$ cat config.mk
export PLATFORM = ihp-sg13g2
export DESIGN_NAME = pc_sequencer
export DESIGN_NICKNAME = d
export VERILOG_FILES = /design/src/rtl/pc_sequencer.sv
export SDC_FILE = /design/constraint.sdc
export NUM_CORES = 1
export LEC_CHECK = 0
export ABC_AREA = 1
export ABC_CLOCK_PERIOD_IN_PS = 3600
export BUFFER_PORTS_ARGS = -buffer_cell sg13g2_buf_2
export CELL_PAD_IN_SITES_DETAIL_PLACEMENT = 1
export CELL_PAD_IN_SITES_GLOBAL_PLACEMENT = 1
export CORE_ASPECT_RATIO = 2
export CORE_UTILIZATION = 38
export CTS_CLUSTER_DIAMETER = 60
export DETAILED_ROUTE_END_ITERATION = 10
export PLACE_DENSITY = 0.93
export SYNTH_ARGS = -nofsm -noshare
export SYNTH_HDL_FRONTEND = slang
export SYNTH_SLANG_ARGS = --single-unit
$ cat constraint.sdc
create_clock -name Clk -period 3.6 [get_ports Clk]
set_clock_uncertainty 0.15 [all_clocks]
set_input_delay 0.36 -clock Clk [delete_from_list [all_inputs] [get_ports Clk]]
set_output_delay 0.36 -clock Clk [all_outputs]
set_load 0.02 [all_outputs]
$ cat src/rtl/pc_sequencer.sv
// pc_sequencer
// Program-counter register for a multicycle MIPS-style datapath. Picks the
// next PC from NUM_SRC packed sources, loads it on unconditional or
// branch-qualified writes, and handles exception entry (EPC capture) and
// ERET return through a two-state RUN/EXC machine.

module pc_sequencer #(
  parameter int                  WIDTH        = 32,
  parameter int                  NUM_SRC      = 4,
  parameter logic [WIDTH-1:0]    RESET_VECTOR = 32'h0000_0000,
  parameter logic [WIDTH-1:0]    EXC_VECTOR   = 32'h8000_0180,
  localparam int                 SEL_W        = (NUM_SRC > 1) ? $clog2(NUM_SRC) : 1
) (
  input  logic                     Clk,
  input  logic                     Reset,
  input  logic [NUM_SRC*WIDTH-1:0] src_data,
  input  logic [SEL_W-1:0]         PCsource,
  input  logic                     PCwrite,
  input  logic                     PCwriteCOND,
  input  logic [1:0]               branch_mode,
  input  logic                     zeroSignal,
  input  logic                     negSignal,
  input  logic                     stall,
  input  logic                     exception,
  input  logic                     eret,
  output logic [WIDTH-1:0]         PC,
  output logic [WIDTH-1:0]         EPC,
  output logic                     exc_active,
  output logic                     misaligned
);

  typedef enum logic {
    ST_RUN = 1'b0,
    ST_EXC = 1'b1
  } state_t;

  localparam logic [1:0] MODE_BEQ  = 2'b00;
  localparam logic [1:0] MODE_BNE  = 2'b01;
  localparam logic [1:0] MODE_BLEZ = 2'b10;
  localparam logic [1:0] MODE_BGTZ = 2'b11;

  state_t           state_q, state_d;
  logic [WIDTH-1:0] pc_q, pc_d;
  logic [WIDTH-1:0] epc_q, epc_d;

  logic [31:0]      sel_ext_s;
  logic [WIDTH-1:0] sel_data_s;
  logic             take_branch_s;
  logic             load_s;

  // Zero-extend the select so it can be compared against a loop index.
  assign sel_ext_s = 32'(PCsource);

  // Next-PC source mux; a select beyond the last source yields all zeros.
  always_comb begin
    sel_data_s = {WIDTH{1'b0}};
    for (int i = 0; i < NUM_SRC; i++) begin
      sel_data_s = (sel_ext_s == i[31:0]) ? src_data[i*WIDTH +: WIDTH] : sel_data_s;
    end
  end

  // Branch condition evaluated from the ALU flags for the selected mode.
  always_comb begin
    take_branch_s = 1'b0;
    case (branch_mode)
      MODE_BEQ:  take_branch_s = zeroSignal;
      MODE_BNE:  take_branch_s = !zeroSignal;
      MODE_BLEZ: take_branch_s = zeroSignal | negSignal;
      MODE_BGTZ: take_branch_s = !zeroSignal & !negSignal;
      default:   take_branch_s = 1'b0;
    endcase
  end

  // A stall blocks ordinary loads but never exception entry or return.
  assign load_s = !stall & (PCwrite | (PCwriteCOND & take_branch_s));

  // Next-state logic: exception entry beats eret, which beats a normal load.
  always_comb begin
    state_d = state_q;
    pc_d    = pc_q;
    epc_d   = epc_q;
    case (state_q)
      ST_RUN: begin
        if (exception) begin
          epc_d   = pc_q;
          pc_d    = EXC_VECTOR;
          state_d = ST_EXC;
        end else if (load_s) begin
          pc_d = sel_data_s;
        end else begin
          pc_d = pc_q;
        end
      end
      ST_EXC: begin
        // Further exceptions are masked here, so EPC is never overwritten.
        if (eret) begin
          pc_d    = epc_q;
          state_d = ST_RUN;
        end else if (load_s) begin
          pc_d = sel_data_s;
        end else begin
          pc_d = pc_q;
        end
      end
      default: begin
        state_d = ST_RUN;
        pc_d    = pc_q;
        epc_d   = epc_q;
      end
    endcase
  end

  // State, PC and EPC registers with asynchronous reset.
  always_ff @(posedge Clk or posedge Reset) begin
    if (Reset) begin
      state_q <= ST_RUN;
      pc_q    <= RESET_VECTOR;
      epc_q   <= {WIDTH{1'b0}};
    end else begin
      state_q <= state_d;
      pc_q    <= pc_d;
      epc_q   <= epc_d;
    end
  end

  assign PC         = pc_q;
  assign EPC        = epc_q;
  assign exc_active = (state_q == ST_EXC);
  // Alignment is only flagged; the PC itself is never altered.
  assign misaligned = |pc_q[1:0];

endmodule

# [Word level (Yosys, flattened, before mapping)]
# Index checks and enable logic that the tools add are counted.
[classes] n_eq_ne=6 mux=12 n_bitwise=6 reduce_logical=7
[ops] operator="2-to-1 mux 32 bit" count=7
[ops] operator="one-hot mux 32 bit (2 select lines)" count=1
[ops] operator="zero test 32 bit" count=1
[ops] operator="== test 2 bit (second input constant)" count=4
[ops] operator="== test 2 x 1 -> 1 bit (second input constant)" count=2
[ops] operator="one-hot mux 1 bit (4 select lines)" count=1
[ops] operator="AND 1 bit" count=3
[ops] operator="zero test 1 bit" count=3
[ops] operator="zero test 2 bit" count=1
[ops] operator="2-to-1 mux 1 bit" count=2
[ops] operator="bitwise OR 1 bit" count=2
[ops] operator="one-hot mux 1 bit (2 select lines)" count=1
[ops] operator="AND reduction 2 bit" count=1
[ops] operator="OR reduction 2 bit" count=1
[ops] operator="inverter 1 bit" count=1
[totals] reg_bits=65 inputBits=141 output_inout_bits=66 word_cells=34

# [Logic depth before layout (Yosys ltp)]
# Gate-level depths: netlist (run 1).
[logic_depth] ltp_word=9 ltp_mapped=11 ltp_nobuf=9

# [Worst setup path after synthesis (run 1)]
# Ideal clock, no wire load.
[synth_timing] kind="in2reg" from="input zeroSignal" to="register pc_q[0], in the netlist PC[0]" setup_ps=117 arrival_time_ps=984 t_required_ps=3333 slack_ps=2349 stages=11 path_buffers=2 cell_sequence="inv_2 -> nand2_2 -> nand2_1 -> nand3_1 -> nand2_2 -> buf_8 -> nand2_2 -> buf_8 -> nand2_2 -> nand3_1 -> nand2_1"
[synth_via] elab_chain_len=9 word_cells_on_any_way=11 classes_between="5 x mux; 5 x bitwise; 1 x reduce/logical"
[synth_rtl] element="start, declared" line="21" source="input logic zeroSignal,"
[synth_rtl] element="zero test 1 bit" line="67, 69"
[synth_rtl] element="AND 1 bit" line="69" source="MODE_BGTZ: take_branch_s = !zeroSignal & !negSignal;"
[synth_rtl] element="one-hot mux 1 bit (4 select lines) *" line="65" source="case (branch_mode)"
[synth_rtl] element="AND 1 bit *" line="75" source="assign load_s = !stall & (PCwrite | (PCwriteCOND & take_branch_s));"
[synth_rtl] element="bitwise OR 1 bit *" line="75"
[synth_rtl] element="AND 1 bit *" line="75"
[synth_rtl] element="2-to-1 mux 32 bit *"
[synth_rtl] element="2-to-1 mux 32 bit, on equally long branches"
[synth_rtl] element="one-hot mux 32 bit (2 select lines) *"
[synth_rtl] element="net pc_d[0]" line="43" source="logic [WIDTH-1:0] pc_q, pc_d;"
[synth_rtl] element="end signal, assigned" line="121" source="pc_q <= pc_d;"
[synth_rtl] element="end, declared" line="43"
# The timed path passes the listed nets; every way through them passes the cells marked *.
# A chain may end at the register's enable or synchronous reset.

# [Worst setup path after layout (run 1)]
[layout_timing] from="input branch_mode[1]" to="register pc_q[10], in the netlist PC[10]"
[layout_via] elab_chain_len=8 word_cells_on_any_way=12 classes_between="3 x eq/ne; 5 x mux; 3 x bitwise; 1 x reduce/logical"
[layout_rtl] element="start, declared" line="20" source="input logic [1:0] branch_mode,"
[layout_rtl] element="== test 2 bit (tied with other cells)" line="65"
[layout_rtl] element="one-hot mux 1 bit (4 select lines) *" line="65"
[layout_rtl] element="AND 1 bit *" line="75"
[layout_rtl] element="bitwise OR 1 bit *" line="75"
[layout_rtl] element="AND 1 bit *" line="75"
[layout_rtl] element="2-to-1 mux 32 bit *"
[layout_rtl] element="2-to-1 mux 32 bit, on equally long branches"
[layout_rtl] element="one-hot mux 32 bit (2 select lines) *"
[layout_rtl] element="net pc_d[10]" line="43"
# Marked as above.

==> flow_summary_export.csv, run 1 <==
group,metric,value,unit
global_route,grt_max_degree,17,
power,pwr-share-comb,21.5,%
cts,clock-root-buffer,"buf_8",
min_path,hold_class,"primary input to flip-flop",
routing,wl_metal4,353,µm
logic_synthesis,ys_seq_elements,65,
floorplanning,die_area,0.0315,mm²
flow_run,drv_cap,0,
finish,antenna_cells,0,
routing,metal3_length,9670,µm
power,power.total,2.87,mW
critical_path,worstSetupStartpointType,"primary input",
timing,hold_viol,0,
floorplanning,io_pins,207,
timing,hold-worst-slack,0.0627,ns
timing,fin_crit_sh,45.9,%
timing,tns,0,ns
logic_synthesis,synth_xor_area_share,0,%
routing,drtIter0Drc,226,
timing,setup_viol,0,
place,routabilityCongestion,0.604,
logic_synthesis,synthTopCellsByCount,"nand2_1 (163), inv_1 (102), o21ai_1 (97), nand3_1 (66), dfrbpq_1 (65)",
cts,cts_setup_buffers,0,
timing,finalCriticalPeriod,1.65,ns
status,status,"finished, violations left",
min_path,min_from,"eret",
power,power.static_leakage,543,nW
critical_path,crit_arrival,1.68,ns
logic_synthesis,syn-num-nets,746,
logic_synthesis,yosysMostFrequentCell,"nand2_1",
routing,wl,22500,µm
power,powerDensity,280,mW/mm²
cts,clkTransAtPathRegs,0.03,ns
critical_path,cp-startpoint,"branch_mode[1]",
critical_path,critPathRequiredTime,3.63,ns
logic_synthesis,ys_seq_area_share,42.3,%
global_route,grt_pass1_wl,34100,µm
cts,cts_tree,"done",
logic_synthesis,synth.largest_area_cell,"dfrbpq_1",
floorplanning,num_rows,52,
logic_synthesis,ys_warn_count,1,
global_route,grt_usage,9.90,%
status,violations,"max-fanout violations",
place,dp_slack,1.67,ns
routing,first_pass_iters,4,
logic_synthesis,post-synth-top-area-fraction,42.3,%
floorplanning,core,0.0194,mm²
floorplanning,start_util,38.7,%
logic_synthesis,ys_types,16,
logic_synthesis,muxShareOfSynthArea,0,%
routing,vias,4454,
finish,drive_above_1_share,30.9,%
routing,wl_metal2,12500,µm
finish,seq_area,0.00318,mm²
logic_synthesis,synth_flop_cell,"dfrbpq_1",
global_route,grt_antenna_before_repair,0,
finish,layout.nets,993,
power,switchingPower,0.734,mW
routing,via_per_inst,5.15,
finish,area_delta_synth_final,36.1,%
cts,h-tree-depth,4,
finish,multi_input_comb_area,0.00335,mm²
logic_synthesis,synth_comb_area_leader,"simple AND/OR/NAND/NOR gates",
floorplanning,taps,0,
critical_path,rr_startpoint,"exc_active",
finish,fill_cells,1500,
logic_synthesis,synthTopCellsByArea,"dfrbpq_1 (42%), nand2_1 (16%), o21ai_1 (12%), nand3_1 (8.0%), inv_1 (7.4%)",
critical_path,cp_max_fo,8,
power,p_sw_share,25.6,%
global_route,grt_overflow,0,
critical_path,crit_path_end_kind,"flip-flop",
logic_synthesis,avgSynthCellArea,12.4,µm²
cts,clk_path_buf_depth,2,
cts,cts_resized,0,
floorplanning,die_w,134,µm
power,p_int,2.13,mW
logic_synthesis,netlist_instances,605,
timing,fanout_violations,1,
cts,cts_hold_buf,0,
routing,wl_per_cell,26.0,µm
power,ir_drop,0.00346,V
floorplanning,die_y,234,µm
routing,ant_nets,0,
timing,relSlewSlack,89.9,%
logic_synthesis,synth_area,0.00752,mm²
logic_synthesis,synth_compound_area_share,12.1,%
place,dpl.hpwl,18700,µm
power,p_clk_share,33.2,%
timing,finalMaxSlewViolations,0,
global_route,grt_pass1_vias,4762,
timing,max_freq,0.605,GHz
logic_synthesis,synth-simple-area-share,32.4,%
timing,finalWorstSetupSlack,1.95,ns
cts,numCtsBuffers,17,
timing,worst_pin_slew,0.252,ns
power,seqPwrFrac,45.3,%
cts,clock_sinks,65,
critical_path,worstSetupPathType,"primary input to flip-flop",
timing,rsz0062_at_grt,"no",
cts,insertion_delay,0.30,ns
place,port_buffers,206,
routing,drc,0,
## flip-flops by register name, indices dropped and copies added (netlist names)
name and flops:
EPC 32, PC 32, exc_active 1
## stage by stage
| stage | cells | area (µm²) | util [%] |
|---|---|---|---|
| floorplan | 605 | 7520 | - |
| global placement | 833 | 9410 | 48.4 |
| detailed placement | 833 | 9410 | 48.4 |
| CTS | 865 | 10200 | 52.7 |
| global route | 865 | 10200 | 52.7 |
| finish | 865 | 10200 | 52.7 |
## layout by cell type, fill, tap and decap left out
| master | synthesis | final |
|---|---|---|
| nand3_1 | 66 | 66 |
| inv_8 | 1 | 1 |
| inv_2 | 2 | 2 |
| a21oi_1 | 3 | 3 |
| inv_1 | 102 | 117 |
| nor2_1 | 32 | 32 |
| dfrbpq_1 | 65 | 65 |
| inv_4 | 2 | 2 |
| buf_2 | 12 | 206 |
| buf_8 | 7 | 1 |
| nand2_2 | 36 | 36 |
| buf_16 | 0 | 16 |
| nand2_1 | 163 | 163 |
| nor2_2 | 3 | 3 |
| buf_1 | 13 | 55 |
| o21ai_1 | 97 | 97 |
## cell type report
cell class	count	share of cell area [%]
Timing Repair Buffer	261	22.2
Clock buffer	17	7.32
Clock inverter	15	0.797
Multi-Input combinational cell	400	32.7
Inverter	107	5.95
Sequential cell	65	31.1
## cells by family (layout without fill, tap and decap cells)
family,count (synthesis),in the layout
buffers and inverters,140,400
DFF,65,65
AOI/OAI and AO/OA,100,100
and+or+nand+nor,300,300
## power groups by stage
stage	clock network, mW	logic, mW	registers (mW)
global route	0.991	0.682	1.32
finish	0.951	0.618	1.30
global placement	0	0.600	1.30
floorplan	0	0.248	1.39
detailed placement	0	0.620	1.31
CTS	0.962	0.628	1.30
## path summary, 6_finish.rpt
check / endpoint / slack, ns / cells past startpoint
worst min register to register: EPC[8] / 0.16 / 2
min in group asynchronous: EPC[23] / 0.31 / 2
worst max-delay path: PC[10] / 1.95 / 13
max in group asynchronous: EPC[11] / 2.21 / 5
worst max register to register: PC[10] / 2.08 / 9
worst min-delay path: exc_active / 0.06 / 2
## routing by layer
metal	GRT usage (%)	share of wire (%)	vias to the layer above
Metal3	14.9	43	72
Metal2	25.8	55	1952
Metal5	0	0	-
Metal1	-	-	2430
Metal4	0	1.6	0
## worst max-delay path: stages
cell	delay [ns]
buf_2	0.06
nand2_2	0.05
nand2_2	0.03
nand2_1	0.04
nand3_1	0.05
nand2_2	0.10
nand2_2	0.08
buf_1	0.18
buf_1	0.22
buf_1	0.27
nand2_2	0.09
nand3_1	0.06
nand2_1	0.06
No activity file was read; power rests on OpenSTA's default activity.
==> inputs of run 2 (changes only) <==
==> config.mk (replaced) <==
export PLATFORM = ihp-sg13g2
export DESIGN_NAME = pc_sequencer
export DESIGN_NICKNAME = d
export VERILOG_FILES = /design/src/rtl/pc_sequencer.sv
export SDC_FILE = /design/constraint.sdc
export NUM_CORES = 1
export LEC_CHECK = 0
export ABC_AREA = 0
export ABC_CLOCK_PERIOD_IN_PS = 1600
export BUFFER_PORTS_ARGS = -buffer_cell sg13g2_buf_2
export CELL_PAD_IN_SITES_DETAIL_PLACEMENT = 1
export CELL_PAD_IN_SITES_GLOBAL_PLACEMENT = 1
export CORE_ASPECT_RATIO = 2
export CORE_UTILIZATION = 37
export CTS_CLUSTER_DIAMETER = 60
export DETAILED_ROUTE_END_ITERATION = 10
export PLACE_DENSITY = 0.87
export SYNTH_ARGS = -nofsm -noshare
export SYNTH_HDL_FRONTEND = slang
export SYNTH_SLANG_ARGS = --single-unit
==> constraint.sdc (replaced) <==
create_clock -name Clk -period 1.6 [get_ports Clk]
set_clock_uncertainty 0.15 [all_clocks]
set_input_delay 0.16 -clock Clk [delete_from_list [all_inputs] [get_ports Clk]]
set_output_delay 0.16 -clock Clk [all_outputs]
set_load 0.02 [all_outputs]
==> run 2 against run 1 <==
Compared with the run above: the flow still finishes with violations (max-fanout violations); first-iteration DRC count down 15%; synthesized cell count down 50%; clock power up 120%; routed wire length down 7.3%; sequential share of layout area up 2.5 points; largest cell class is now registers; final area down 7.4%; worst hold slack better by 0.019 ns.
==> flow_summary_export.csv, run 2 <==
group,metric,value,unit
status,status,"finished, violations left",
status,violations,"max-fanout violations",
routing,wl_per_cell,36.7,µm
cts,h-tree-depth,4,
logic_synthesis,ys_types,20,
routing,drtIter0Drc,193,
critical_path,cp_max_fo,8,
floorplanning,core,0.0175,mm²
cts,clk_path_buf_depth,2,
logic_synthesis,muxShareOfSynthArea,27.0,%
routing,ant_nets,0,
critical_path,ff2ff_setup_slack,0.22,ns
cts,cts_tree,"done",
timing,fin_crit_sh,93.2,%
place,dpl.hpwl,17900,µm
critical_path,crit_arrival,1.51,ns
floorplanning,die_area,0.0292,mm²
floorplanning,taps,0,
logic_synthesis,synth_flop_cell,"dfrbpq_1",
min_path,hold_end,"PC[5]",
timing,rsz0062_at_grt,"no",
cts,numCtsBuffers,17,
finish,antenna_cells,0,
finish,layout.nets,695,
timing,fanout_violations,1,
timing,relSlewSlack,89.3,%
global_route,grt_pass1_vias,3613,
min_path,min_path_cells,4,
critical_path,crit_path_max_incr_delay,0.37,ns
power,switchingPower,1.60,mW
cts,cts_resized,0,
power,p_sw_share,24.2,%
finish,final_cell_mix,"buf_2 (212), nand3_1 (93), dfrbpq_1 (65)",
min_path,hold_class,"primary input to flip-flop",
logic_synthesis,ys_warn_count,1,
floorplanning,start_util,38.1,%
finish,fill_cells,1145,
floorplanning,die_w,130,µm
logic_synthesis,ys_seq_area_share,47.7,%
floorplanning,io_pins,207,
cts,insertion_delay,0.29,ns
timing,max_freq,0.670,GHz
timing,finalCriticalPeriod,1.49,ns
logic_synthesis,post-synth-top-area-fraction,47.7,%
critical_path,worstSetupStartpointType,"primary input",
global_route,grt_overflow,0,
logic_synthesis,synth_area,0.00668,mm²
power,ir_drop,0.00744,V
global_route,grt_usage,9.78,%
critical_path,rr_startpoint,"exc_active",
logic_synthesis,synthTopCellsByArea,"dfrbpq_1 (48%), mux4_1 (18%), nand3_1 (13%), mux2_1 (8.7%), nand2_1 (3.6%)",
place,routabilityCongestion,0.627,
finish,fin_area,0.00948,mm²
floorplanning,die_y,225,µm
logic_synthesis,synth_comb_area_leader,"multiplexers",
critical_path,worstSetupPathType,"primary input to flip-flop",
min_path,min_from,"exception",
timing,finalMaxSlewViolations,0,
power,seqPwrFrac,46.3,%
global_route,grt_antenna_before_repair,0,
cts,clkTransAtPathRegs,0.03,ns
logic_synthesis,netlist_instances,300,
timing,worst_pin_slew,0.267,ns
logic_synthesis,synth.largest_area_cell,"dfrbpq_1",
timing,setup_viol,0,
power,pwr-share-comb,21.7,%
routing,vias,3490,
power,powerDensity,700,mW/mm²
logic_synthesis,synth-simple-area-share,17.4,%
floorplanning,num_rows,49,
critical_path,critPathRequiredTime,1.62,ns
place,place_area,0.00861,mm²
power,p_int,5.03,mW
critical_path,crit_slowest_cell,"dlygate4sd3_1",
flow_run,drv_cap,0,
cts,clock_sinks,65,
critical_path,r2r_cells,6,
finish,drive_above_1_share,42.3,%
finish,area_delta_synth_final,42.0,%
finish,layout_commonest_cell,"buf_2",
logic_synthesis,syn-num-nets,441,
logic_synthesis,ys_seq_elements,65,
logic_synthesis,synthTopCellsByCount,"nand3_1 (93), dfrbpq_1 (65), nand2_1 (33), mux2_1 (32), mux4_1 (32)",
critical_path,crit_path_end_kind,"flip-flop",
timing,tns,0,ns
routing,drc,0,
global_route,grt_max_degree,17,
timing,hold_viol,0,
power,power.static_leakage,523,nW
cts,clock-root-buffer,"buf_8",
critical_path,crit_chain,"dlygate4sd3_1 -> buf_2 -> and2_1 -> a21oi_2 -> buf_1 -> buf_1 -> nand3_1 -> nand3_1",
routing,wl,20800,µm
global_route,grt_pass1_wl,30400,µm
logic_synthesis,synth_xor_area_share,0.217,%
power,p_clk_share,32.0,%
logic_synthesis,yosysMostFrequentCell,"nand3_1",
routing,first_pass_iters,4,
place,port_buffers,206,
logic_synthesis,synth_compound_area_share,0.978,%
critical_path,regToRegEndpoint,"PC[17]",
routing,via_per_inst,6.16,
logic_synthesis,avgSynthCellArea,22.3,µm²
-- run 2: worst max path at each step --
| stage | from | endpoint | slack [ns] | cells past startpoint |
|---|---|---|---|---|
| after global placement | eret | PC[29] | 0.29 | 6 |
| after floorplan | exc_active | EPC[1] | 0.50 | 5 |
| after CTS | eret | PC[17] | 0.12 | 8 |
| final | eret | PC[17] | 0.11 | 8 |
| after global routing | eret | PC[17] | 0.02 | 8 |
| after detailed placement | negSignal | PC[8] | 0.20 | 7 |
-- run 2: area by class of cell --
class / count / area (µm²) / share of cell area, %
inverters: 2 / 12.7 / 0.134
multi-input cells: 204 / 3040 / 32.1
flip-flops and latches: 65 / 3180 / 33.6
repair buffers: 264 / 2410 / 25.4
clock buffers: 17 / 749 / 7.91
clock inverters: 15 / 81.6 / 0.861
-- run 2: metal layers --
metal	global-route usage (%)	wire, µm	part of all wire, %	up-vias
Metal1	-	-	-	1738
Metal2	28.1	12000	58	1653
Metal3	12.9	8120	39	99
Metal4	0.144	702	3.4	0
Metal5	0	0	0	-
-- run 2: timing repair --
action | CTS | global route
hold endpoints to repair | 2 | 0
hold buffers | 2 | 0
setup buffers | 0 | 0
-- run 2: through the flow --
step                      setup WS (ns)  cells  power, mW  utilization [%]  hold slack, ns
after floorplan                   0.500    300       3.83                -          0.0925
final                             0.109    567       6.63             54.1          0.0821
after CTS                         0.123    567       6.69             54.1          0.0695
after global routing             0.0202    567       6.88             54.1          0.0895
after global placement            0.291    533       4.47             49.2           0.155
after detailed placement          0.201    533       4.54             49.2           0.166
-- run 2: worst max-delay path: cells and delay by family --
| kind | cells | cell delay (ns) |
|---|---|---|
| and+or+nand+nor | 3 | 0.34 |
| AOI/OAI and AO/OA | 1 | 0.16 |
| buffers and inverters | 4 | 0.84 |
-- run 2: power groups by stage --
stage	Clock [mW]	Combinational [mW]	Sequential, mW
2_1_floorplan	0	0.550	3.28
3_3_place_gp	0	1.40	3.07
3_5_place_dp	0	1.45	3.09
4_1_cts	2.15	1.46	3.08
5_1_grt	2.22	1.54	3.12
6_report	2.12	1.44	3.07
-- run 2: logic make-up (layout without fill, tap and decap cells) --
group	after synthesis	count (layout)
AND/OR/NAND/NOR	134	134
AO/OA/AOI/OAI	5	5
buffers and inverters	31	298
XOR/XNOR	1	1
multiplexers	64	64
flip-flops	65	65
